==> src/rtl/instr_fetch_pkg.sv <==
// Shared definitions for the instruction fetch unit: FSM state encoding,
// default widths, the HALT opcode and the jump-target table contents.
package instr_fetch_pkg;

  localparam int PC_W_DEF      = 10;
  localparam int IW_DEF        = 9;
  localparam int MCODEBITS_DEF = 4;
  localparam int LUT_W_DEF     = 5;

  localparam logic [MCODEBITS_DEF-1:0] HALT_OPCODE = 4'b1111;

  typedef enum logic [1:0] {
    ST_IDLE = 2'd0,
    ST_RUN  = 2'd1,
    ST_HALT = 2'd2
  } fetch_state_e;

  // Entry i holds i*20, except the last two, which point at the top of memory.
  localparam int JUMP_TABLE_DEPTH = 32;
  localparam int unsigned JUMP_TABLE [JUMP_TABLE_DEPTH] = '{
      0,  20,  40,  60,  80, 100, 120, 140,
    160, 180, 200, 220, 240, 260, 280, 300,
    320, 340, 360, 380, 400, 420, 440, 460,
    480, 500, 520, 540, 560, 580, 1000, 1023
  };

endpackage

==> src/rtl/instr_fetch_jump_lut.sv <==
// Combinational jump-target table: LUT index from the instruction word to a
// program-counter target.
module jump_lut
  import instr_fetch_pkg::*;
#(
  parameter int PC_W  = PC_W_DEF,
  parameter int LUT_W = LUT_W_DEF
) (
  input  logic [LUT_W-1:0] idx,
  output logic [PC_W-1:0]  target
);

  localparam int DEPTH = 1 << LUT_W;

  logic [PC_W-1:0] lut_mem [DEPTH];

  // Entries beyond the package table (when LUT_W is enlarged) read as zero.
  for (genvar i = 0; i < DEPTH; i++) begin : g_entry
    if (i < JUMP_TABLE_DEPTH) begin : g_init
      assign lut_mem[i] = PC_W'(JUMP_TABLE[i]);
    end else begin : g_zero
      assign lut_mem[i] = '0;
    end
  end

  assign target = lut_mem[idx];

endmodule

==> src/rtl/instr_fetch.sv <==
// Instruction fetch unit: program counter and IDLE/RUN/HALT sequencing with
// jumps, conditional branches, stall and end-of-memory overflow detection.
module instr_fetch
  import instr_fetch_pkg::*;
#(
  parameter int PC_W      = PC_W_DEF,
  parameter int IW        = IW_DEF,
  parameter int MCODEBITS = MCODEBITS_DEF,
  parameter int LUT_W     = LUT_W_DEF
) (
  input  logic                 clk,
  input  logic                 rst_n,
  input  logic                 start,
  input  logic                 stall,
  input  logic                 cond_true,
  input  logic                 UncondJump,
  input  logic                 JType,
  input  logic [IW-1:0]        imem_data,
  output logic [PC_W-1:0]      imem_addr,
  output logic [MCODEBITS-1:0] instr,
  output logic                 valid,
  output logic                 done,
  output logic                 pc_ovf
);

  fetch_state_e    state_q, state_d;
  logic [PC_W-1:0] pc_q, pc_d;
  logic            pc_ovf_q, pc_ovf_d;
  logic            done_q, done_d;
  logic [PC_W-1:0] jump_target;
  logic            is_halt_op;
  logic            take_jump;

  assign instr = imem_data[IW-1 -: MCODEBITS];

  jump_lut #(
    .PC_W (PC_W),
    .LUT_W(LUT_W)
  ) u_jump_lut (
    .idx   (imem_data[LUT_W-1:0]),
    .target(jump_target)
  );

  assign is_halt_op = (instr == MCODEBITS'(HALT_OPCODE));
  assign take_jump  = UncondJump || (JType && cond_true);

  always_comb begin
    state_d  = state_q;
    pc_d     = pc_q;
    pc_ovf_d = pc_ovf_q;
    case (state_q)
      ST_IDLE: begin
        pc_d = '0;
        if (start) begin
          state_d = ST_RUN;
        end
      end
      ST_RUN: begin
        if (!stall) begin
          if (is_halt_op) begin
            state_d = ST_HALT;
          end else if (take_jump) begin
            pc_d = jump_target;
          end else if (&pc_q) begin
            // Incrementing past the last word would wrap; stop instead.
            state_d  = ST_HALT;
            pc_ovf_d = 1'b1;
          end else begin
            pc_d = pc_q + PC_W'(1);
          end
        end
      end
      ST_HALT: begin
        if (start) begin
          state_d  = ST_RUN;
          pc_d     = '0;
          pc_ovf_d = 1'b0;
        end
      end
      default: begin
        state_d  = ST_IDLE;
        pc_d     = '0;
        pc_ovf_d = 1'b0;
      end
    endcase
    done_d = (state_d == ST_HALT);
  end

  always_ff @(posedge clk or negedge rst_n) begin
    if (!rst_n) begin
      state_q  <= ST_IDLE;
      pc_q     <= '0;
      pc_ovf_q <= 1'b0;
      done_q   <= 1'b0;
    end else begin
      state_q  <= state_d;
      pc_q     <= pc_d;
      pc_ovf_q <= pc_ovf_d;
      done_q   <= done_d;
    end
  end

  assign imem_addr = pc_q;
  assign valid     = (state_q == ST_RUN) && !stall;
  assign done      = done_q;
  assign pc_ovf    = pc_ovf_q;

endmodule

==> config.mk <==
export PLATFORM = ihp-sg13g2
export DESIGN_NAME = instr_fetch
export DESIGN_NICKNAME = d
export VERILOG_FILES = /design/src/rtl/instr_fetch_pkg.sv /design/src/rtl/instr_fetch_jump_lut.sv /design/src/rtl/instr_fetch.sv
export SDC_FILE = /design/constraint.sdc
export NUM_CORES = 1
export LEC_CHECK = 0
export BUFFER_PORTS_ARGS = -buffer_cell sg13g2_buf_2
export CELL_PAD_IN_SITES_DETAIL_PLACEMENT = 1
export CELL_PAD_IN_SITES_GLOBAL_PLACEMENT = 1
export CORE_MARGIN = 25
export CORE_UTILIZATION = 31
export CTS_BUF_LIST = sg13g2_buf_16
export CTS_CLUSTER_DIAMETER = 100
export DETAILED_ROUTE_END_ITERATION = 8
export GPL_TIMING_DRIVEN = 0
export PLACE_DENSITY_LB_ADDON = 0.15
export SLEW_MARGIN = 15
export SYNTH_ARGS = -nofsm -noshare
export SYNTH_HDL_FRONTEND = slang
export SYNTH_HIERARCHICAL = 1
export SYNTH_SLANG_ARGS = --single-unit
==> constraint.sdc <==
create_clock -name clk -period 1.5 [get_ports clk]
set_input_delay 0.45 -clock clk [delete_from_list [all_inputs] [get_ports clk]]
set_output_delay 0.45 -clock clk [all_outputs]
set_load 0.05 [all_outputs]
==> results of run 1 <==
==> power by group <==
| part | switching (mW) | internal (mW) | total, mW |
|---|---|---|---|
| Combinational | 0.363 | 0.181 | 0.544 |
| Sequential | 0.0674 | 0.591 | 0.659 |
| Clock | 0.0969 | 0.293 | 0.390 |
==> cell usage after synthesis <==
cell,instances
inv_1,10
buf_4,2
nor2b_1,12
nand2b_1,6
buf_16,1
or4_1,1
nand4_1,7
buf_2,2
a221oi_1,3
a21oi_2,2
a22oi_1,4
a21oi_1,11
or2_2,2
buf_8,1
o21ai_1,20
dfrbpq_1,13
nand3_1,5
and2_1,9
and3_1,2
xnor2_1,1
buf_1,10
or2_1,1
nor2b_2,2
nand2_1,13
and4_1,2
a21o_1,6
nor4_1,1
nor3_1,9
xor2_1,1
nor2_1,9
==> kinds of logic (layout without fill, tap and decap cells) <==
group / Yosys count / count (layout) / share of synthesized area (%)
buffers and inverters: 26 / 74 / 11.43
AOI/OAI and AO/OA: 46 / 46 / 22.26
and+or+nand+nor: 81 / 81 / 34.99
DFF: 13 / 13 / 29.95
xor gates and xnor gates: 2 / 2 / 1.365
==> worst min path at each step <==
stage	slack [ns]	cells after the start	endpoint
4_1_cts	0.28	2	pc_ovf
2_1_floorplan	0.28	1	state_q[0]
6_report	0.28	2	pc_ovf
3_5_place_dp	0.28	2	pc_ovf
3_3_place_gp	0.28	2	pc_ovf
5_1_grt	0.31	2	pc_ovf
==> flip-flops by register name, summed over array words and instances (netlist names) <==
register and count:
pc_ovf 1, done 1, imem_addr 10, state_q 1
==> cell usage in the layout, fill, tap and decap left out, drive strengths merged, types with 2 or more instances in the layout <==
master	n
inv	11
and2	9
nor2b	14
a21o	6
o21ai	20
nand2b	6
and3	2
and4	2
nor2	9
nand3	5
or2	3
nand4	7
nor3	9
a21oi	13
a221oi	3
a22oi	4
dfrbpq	13
nand2	13
buf	63
==> worst reg2reg max path, stage delays in order, from the launching register on <==
cell and delay [ns]:
dfrbpq_1 0.18, buf_1 0.15, nand3_1 0.17, or4_1 0.28, a21oi_2 0.09, buf_2 0.16, o21ai_1 0.09, o21ai_1 0.06
==> timing repair <==
item                                    in CTS  in global routing
endpoints found under the setup margin       0                  8
gates resized for setup                      0                  1
setup buffers                                0                  1
==> layer usage <==
layer	up-vias	track usage, %	wire [um]
Metal1	686	-	-
Metal2	607	11.20	3174
Metal4	0	0	26
Metal3	9	7.104	2580
Metal5	-	0	0
==> area by class of cell <==
type                    instances  share of cell area [%]
inverters                      10                   2.056
multi-input cells             129                   47.09
clock buffers                   3                   5.141
clock inverters                 1                  0.2056
plain buffers                  16                   7.128
flip-flops and latches         13                   24.06
repair buffers                 44                   14.32
==> results.md, run 1 <==
- Outcome: finished clean
- Gr usage total: 4.460%
- Pin count of the biggest net entering global routing: 9
- Post-synth top area share: 29.95%
- Congestion Overflow GR: 0
- Clk Latency, worst-skew pair: 0.12 ns
- Worst Setup SP: imem_data[1]
- Worst slew pin tran: 0.2333 ns
- I/O pin count: 33
- Min Tclk post-route: 1.362 ns
- End of the critical path: imem_addr[5]
- Antenna fix cells: 0
- Total die area: 17640 um2
- Syn_area_per_cell: 12.66 um2
- Final wirelength: 5781 um
- Fin nets: 233
- Worst path arrival time: 1.36 ns
- Synthesis Warnings: 4
- H-tree levels: 1
- Worst Setup Slack, final: 0.1382 ns
- Reg2reg setup slack: 0.18 ns
- Final setup viols: 0
- Clk slew on worst S/H paths: 0.02 ns
- Util after Layout: 40.63%
- Share of post-route cells with drive strength above 1: 22.22%
- Longest Clk Path Bufs: 2
- CTS root buffer: buf_16
- Hold Path Class: flop to flop
- Dpl cells: 211
- Starting Density: 32.64%
- Largest area contributor in the netlist: dfrbpq_1
- Final worst-path cycle share: 90.78%
- Chip Width: 132.8 um
- FILL cells: 498
- R2r startpoint: imem_addr[0]
- Crit path kind: input pin to flop
- Total negative slack: 0 ns
- Area contributors post-synth: dfrbpq_1, o21ai_1, nor2b_1
- Syn nets: 184
- Leak Pwr: 235.1 nW
- Max VDD drop: 4.298 mV
- Synth unique cells: 30
- Vias: 1302
- Delay-heaviest family, CP: buffers and inverters
- Post-Syn Instances: 168
- Post-DP HPWL: 4869 um
- WP data required: 1.50 ns
- Critical Path Max Stage Delay: 0.14 ns
- Worst setup EP type: flop
- Final cell count without fillers: 216
- Placer Congestion: 0.4881
- RSZ-0062 raised after global routing: false
- Worst Min Path Start: pc_ovf
- Area after DPL: 2497 um2
- Buf+Inv Stages, Crit Path: 4
- First-iteration detailed-routing DRC count: 61
- First-pass GRT wire length: 8935 um
- Worst slack, placed: -0.06398 ns
- Crit path launch type: input pin
- Final Instance Area: 2647 um2
- #FFs+latches synth: 13
- CTS tree: done
- Final-report hold violation count: 0
- Clock Skews: 0.0003272 ns
- Post-Synthesis Cell Area: 2126 um2
- Post-synthesis sequential area ratio: 29.95%
- Relative slew margins: 90.69%
- Area of the multi-input gates: 1246 um2
- Fmax: 734.3 MHz
- Critical path, cell by cell: buf_2, buf_16, buf_1, inv_1, nor2_1, a221oi_1, nand2b_1, nand4_1, nand3_1
- Synth-to-layout area growth: 24.49%
- Hold-fix buffers, CTS: 0
- CTS Buf Count: 3
- Via-per-instance ratio: 6.028
- CP max-delay cell: a221oi_1
- Worst path depth: 9
- Antenna violations before repair: 0
- Vias in the first global route: 1378
- Port Buffer Count: 32
- Max-fanout violation count: 0
- DRC errors left: 0
- Die Height: 132.8 um
- Fin Hold WS: 0.2829 ns
- Worst-path fanout max: 8
- 1st-pass router iterations: 4
- Tapcell Cnt: 0
- FF+latch area: 636.9 um2
- MaxCap Viol Count: 0
- Core Area: 6516 um2
- Reg2Reg Capture Point: imem_addr[7]
- Row cnt: 21
- Max-slew violation count: 0
- PD cells: 601.8 nW/um2
- Clk sinks: 13
- Worst r2r path cells: 7
- Final antenna-violating net count: 0
- Avg WL per Cell: 26.76 um
- Power Total: 1.593 mW
No activity file was read; power rests on OpenSTA's default activity.
==> run 2, diff against run 1 <==
Settings changed: BUFFER_PORTS_ARGS -buffer_cell sg13g2_buf_2 to default, CORE_ASPECT_RATIO from default to 1.1, DONT_BUFFER_PORTS from default to 1.
==> run 2 against run 1 <==
  * Worst hold slack improved by 0.032 ns
  * Final cell count decreased by 16%
  * Global-route usage decreased by 0.27 points
  * Sequential power increased by 23%
  * Non-clock buffer count decreased by 35
  * Critical endpoint is now imem_addr[8]
  * Die area about the same
  * Largest power group unchanged
  * Register-to-register slack got worse by 0.05 ns
  * Clock skew increased by 0.00056 ns
==> results.md, run 2 (synthesis results as in run 1) <==
- Final Instance Area: 2364 um2
- Dpl cells: 175
- H-tree levels: 1
- Port Buffer Count: 0
- Vias in the first global route: 1190
- Max VDD drop: 2.069 mV
- Worst slack, placed: -0.1098 ns
- Total die area: 17650 um2
- Longest Clk Path Bufs: 2
- CTS root buffer: buf_16
- CTS tree: done
- Tapcell Cnt: 0
- Clk Latency, worst-skew pair: 0.12 ns
- Util after Layout: 36.34%
- Synth-to-layout area growth: 11.18%
- CTS Buf Count: 3
- RSZ-0062 raised after global routing: false
- Final-report hold violation count: 0
- Metal4 wire len: 48 um
- Congestion Overflow GR: 0
- Area after DPL: 2177 um2
- Relative slew margins: 87.42%
- Worst Setup Slack, final: 0.1299 ns
- MaxCap Viol Count: 0
- Clk slew on worst S/H paths: 0.02 ns
- DRC errors left: 0
- Die Height: 136.9 um
- Worst setup EP type: flop
- Metal2 wire length: 3219 um
- Fmax: 729.9 MHz
- Max-fanout violation count: 0
- Final antenna-violating net count: 0
- Final wirelength: 5505 um
- 1st-pass router iterations: 4
- FILL cells: 499
- Worst slew pin tran: 0.3154 ns
- Chip Width: 129.0 um
- Power Total: 1.564 mW
- I/O pin count: 33
- Via-per-instance ratio: 6.481
- Placer Congestion: 0.4742
- Row cnt: 22
- Antenna violations before repair: 0
- Crit path kind: flop to flop
- Max-slew violation count: 0
- Clock Skews: 0.0008885 ns
- First-pass GRT wire length: 8258 um
- Crit path launch type: flop
- Share of post-route cells with drive strength above 1: 13.26%
- Most frequent cells in the layout: o21ai_1, buf_1, nand2_1
- Leak Pwr: 251.9 nW
- Largest register FFs: 10
- Commonest non-fill, non-tap cell in the layout: o21ai_1
- Metal3 wire length: 2237 um
- Core Area: 6506 um2
- WP data required: 1.49 ns
- Outcome: finished clean
- Clk sinks: 13
- Final cell count without fillers: 181
- Gr usage total: 4.186%
- Vias: 1173
- Avg WL per Cell: 30.41 um
- PD cells: 661.4 nW/um2
- Fin nets: 198
- Post-DP HPWL: 4479 um
- Hold Path Class: flop to flop
- First-iteration detailed-routing DRC count: 35
- Min Tclk post-route: 1.370 ns
- Final setup viols: 0
- Starting Density: 32.68%
- Worst-path fanout max: 9
- Pin count of the biggest net entering global routing: 14
- Worst path arrival time: 1.36 ns
- Antenna fix cells: 0
- Final worst-path cycle share: 91.34%
## run 2: cell count changes in the layout (fill, tap and decap cells not counted), sizes merged
cell / previous run / this run
buf: 63 / 28
## run 2: worst max-delay path, stage by stage, from the launching register on
cell      delay (ns)
dfrbpq_2        0.30
nand3_1         0.22
or4_1           0.30
a21oi_2         0.10
buf_2           0.16
o21ai_1         0.10
o21ai_1         0.05
## run 2: metal layers
layer / track usage (%) / part of all wire (%)
Metal5: 0 / 0
Metal3: 6.056 / 41
Metal4: 0 / 0.87
Metal2: 11.14 / 58
## run 2: final timing paths
| kind | from | end | slack, ns | cells past startpoint |
|---|---|---|---|---|
| worst max register to register | imem_addr[0] | imem_addr[8] | 0.13 | 6 |
| max in group asynchronous | rst_n | imem_addr[4] | 1.05 | 0 |
| worst max-delay path | imem_addr[0] | imem_addr[8] | 0.13 | 6 |
| worst min-delay path | state_q[0] | state_q[0] | 0.31 | 1 |
| worst min register to register | state_q[0] | state_q[0] | 0.31 | 1 |
| min in group asynchronous | rst_n | pc_ovf | 0.42 | 0 |
## run 2: per-stage QoR
step / setup TNS [ns] / hold slack (ns)
final: 0 / 0.3149
after global routing: 0 / 0.3228
after CTS: 0 / 0.3159
after detailed placement: -0.7735 / 0.3062
after global placement: -0.06328 / 0.3015
after floorplan: 0 / 0.2809
## run 2: what timing repair did
item                                    in CTS  in global routing
resized for setup                            6                  2
setup buffers                                0                  2
endpoints found under the setup margin       8                 10
hold buffers                                 0                  0
## run 2: final cells by class
cell class	instances	area, um2	area share [%]
multi-input combinational	129	1246	52.72
sequential	13	649.6	27.48
buffer	16	188.7	7.982
clock buffer	3	136.1	5.756
timing repair buffer	9	83.46	3.530
inverter	10	54.43	2.302
clock inverter	1	5.443	0.2302
## run 2: power by group
part           total (mW)  switching (mW)  internal (mW)
combinational       0.348           0.196          0.152
clock               0.404           0.111          0.293
sequential          0.811           0.207          0.604
==> run 3, diff against run 2 <==
Settings changed: CORE_UTILIZATION 31 to 45, CTS_BUF_LIST sg13g2_buf_16 to sg13g2_buf_4.
==> run 3 against run 2 <==
  * Die area is 20% lower
  * Count of clock-buffer cells in the layout stayed put
  * Global-route usage is 1.1 points higher
  * Non-clock buffer count is 1 lower
  * Sequential share of layout area is 1.4 points higher
  * Combinational power is 10% lower
  * Critical path depth is 1 higher
  * Setup slack worse by 0.035 ns
  * Wire length is 4.3% lower
  * Highest routed layer unchanged
  * Via count is 3.4% higher
  * Final cell count is 0.55% lower
  * Clock skew is 0.00067 ns higher
==> results.md, run 3 (synthesis results as in run 1) <==
- Outcome: finished clean
- CP max-delay cell: dfrbpq_2
- Via-per-instance ratio: 6.739
- Worst path arrival time: 1.45 ns
- Worst-path fanout max: 9
- Clock power frac: 12.1%
- H-tree levels: 1
- Flop pwr share: 63.4%
- CTS root buffer: buf_4
- Util after Layout: 51.15%
- Dpl cells: 175
- Core Area: 4409 um2
- Worst setup EP type: flop
- Clk sinks: 13
- Critical path, cell by cell: nand3_1, buf_4, or4_1, a21oi_2, buf_1, o21ai_1, o21ai_1
- Worst slew pin tran: 0.2990 ns
- Max-fanout violation count: 0
- Synth-to-layout area growth: 6.058%
- Final wirelength: 5269 um
- WP data required: 1.54 ns
- Sw Pwr: 0.4760 mW
- Port Buffer Count: 0
- Starting Density: 48.23%
- CTS tree: done
- PD cells: 565.2 nW/um2
- Final-report hold violation count: 0
- Post-DP HPWL: 4346 um
- Final worst-path cycle share: 93.68%
- First-pass GRT wire length: 8416 um
- Clock Skews: 0.001560 ns
- Antenna violations before repair: 0
- Max VDD drop: 3.566 mV
- Combinational fraction of design power: 24.5%
- Clk Latency, worst-skew pair: 0.18 ns
- Antenna fix cells: 0
- Worst r2r path cells: 7
- Internal power: 0.7985 mW
- Longest Clk Path Bufs: 2
- Vias in the first global route: 1226
- I/O pin count: 33
- 1st-pass router iterations: 4
- DRC errors left: 0
- Buf+Inv Stages, Crit Path: 2
- Tapcell Cnt: 0
- Max-slew violation count: 0
- Final antenna-violating net count: 0
- Fin nets: 197
- Die Height: 122.1 um
- Clk slew on worst S/H paths: 0.05 ns
- Most frequent cells in the layout: o21ai_1, buf_1, nand2_1
- Delay-heaviest family, CP: simple AND/OR/NAND/NOR gates
- Share of post-route cells with drive strength above 1: 13.33%
- Vias: 1213
- Switching Share: 37.34%
- Total die area: 14110 um2
- Hold-fix buffers, CTS: 0
- CTS Buf Count: 3
- Largest register FFs: 10
- Chip Width: 115.5 um
- Relative slew margins: 88.07%
- Commonest non-fill, non-tap cell in the layout: o21ai_1
- Area after DPL: 2177 um2
- Worst path depth: 7
- CP most frequent cell: o21ai_1
- Crit path launch type: flop
- WHS Path Cells: 1
- RSZ-0062 raised after global routing: false
- Final cell count without fillers: 180
- Placer Congestion: 0.5067
- Critical Path Max Stage Delay: 0.31 ns
- Hold Path Class: flop to flop
- Final Instance Area: 2255 um2
- Final setup viols: 0
- Pin count of the biggest net entering global routing: 14
- Min Tclk post-route: 1.405 ns
- Row cnt: 18
- Gr usage total: 5.259%
- Avg WL per Cell: 29.27 um
- Crit path kind: flop to flop
- MaxCap Viol Count: 0
- Fmax: 711.7 MHz
- Leak Pwr: 124.5 nW
- First-iteration detailed-routing DRC count: 64
- Congestion Overflow GR: 0
-- run 3: cell type report --
| type | count | area [um2] |
|---|---|---|
| Buffer | 16 | 188.7 |
| Multi-Input combinational cell | 129 | 1246 |
| Inverter | 10 | 54.43 |
| Timing Repair Buffer | 8 | 65.32 |
| Sequential cell | 13 | 651.4 |
| Clock inverter | 1 | 5.443 |
| Clock buffer | 3 | 43.55 |
| Fill cell | 337 | 2154 |
-- run 3: through the flow --
step	total power [mW]	hold slack, ns	worst slack, ns	setup TNS, ns
2_1_floorplan	1.011	0.2809	0.2133	0
3_3_place_gp	1.093	0.3031	0.02959	0
3_5_place_dp	1.117	0.3268	-0.05449	-0.3591
4_1_cts	1.276	0.3426	0.02581	0
5_1_grt	1.348	0.3558	0.02545	0
6_report	1.275	0.3324	0.09483	0
-- run 3: repair_timing --
action | 4_1_cts | 5_1_grt
pin swaps | 0 | 1
endpoints found under the setup margin | 9 | 8
setup buffers | 0 | 1
gates resized for setup | 4 | 4
cloned | 0 | 0
-- run 3: worst paths after layout --
path / from / end / slack [ns]
max in group asynchronous: rst_n / state_q[0] / 1.11
setup / recovery: imem_addr[0] / imem_addr[8] / 0.09
setup reg to reg: imem_addr[0] / imem_addr[8] / 0.09
hold / removal: state_q[0] / state_q[0] / 0.33
hold reg to reg: state_q[0] / state_q[0] / 0.33
min in group asynchronous: rst_n / imem_addr[7] / 0.37
-- run 3: worst reg2reg max path, delay by kind of cell (launching register included) --
kind,cells,stage delay [ns]
buf+inv,2,0.32
compound gates,3,0.28
simple gates,2,0.37
flops,1,0.31
-- run 3: power by group through the flow --
| stage | registers [mW] | clock network (mW) | logic, mW |
|---|---|---|---|
| global placement | 0.803 | 0 | 0.291 |
| floorplan | 0.769 | 0 | 0.242 |
| detailed placement | 0.807 | 0 | 0.310 |
| global route | 0.825 | 0.173 | 0.349 |
| finish | 0.808 | 0.154 | 0.312 |
| CTS | 0.805 | 0.160 | 0.311 |
-- run 3: metal layers --
layer | track usage, % | vias up | wire length (um)
Metal1 | - | 614 | -
Metal2 | 14.29 | 560 | 2852
Metal3 | 7.603 | 39 | 2120
Metal4 | 0.1722 | 0 | 296
Metal5 | 0 | - | 0
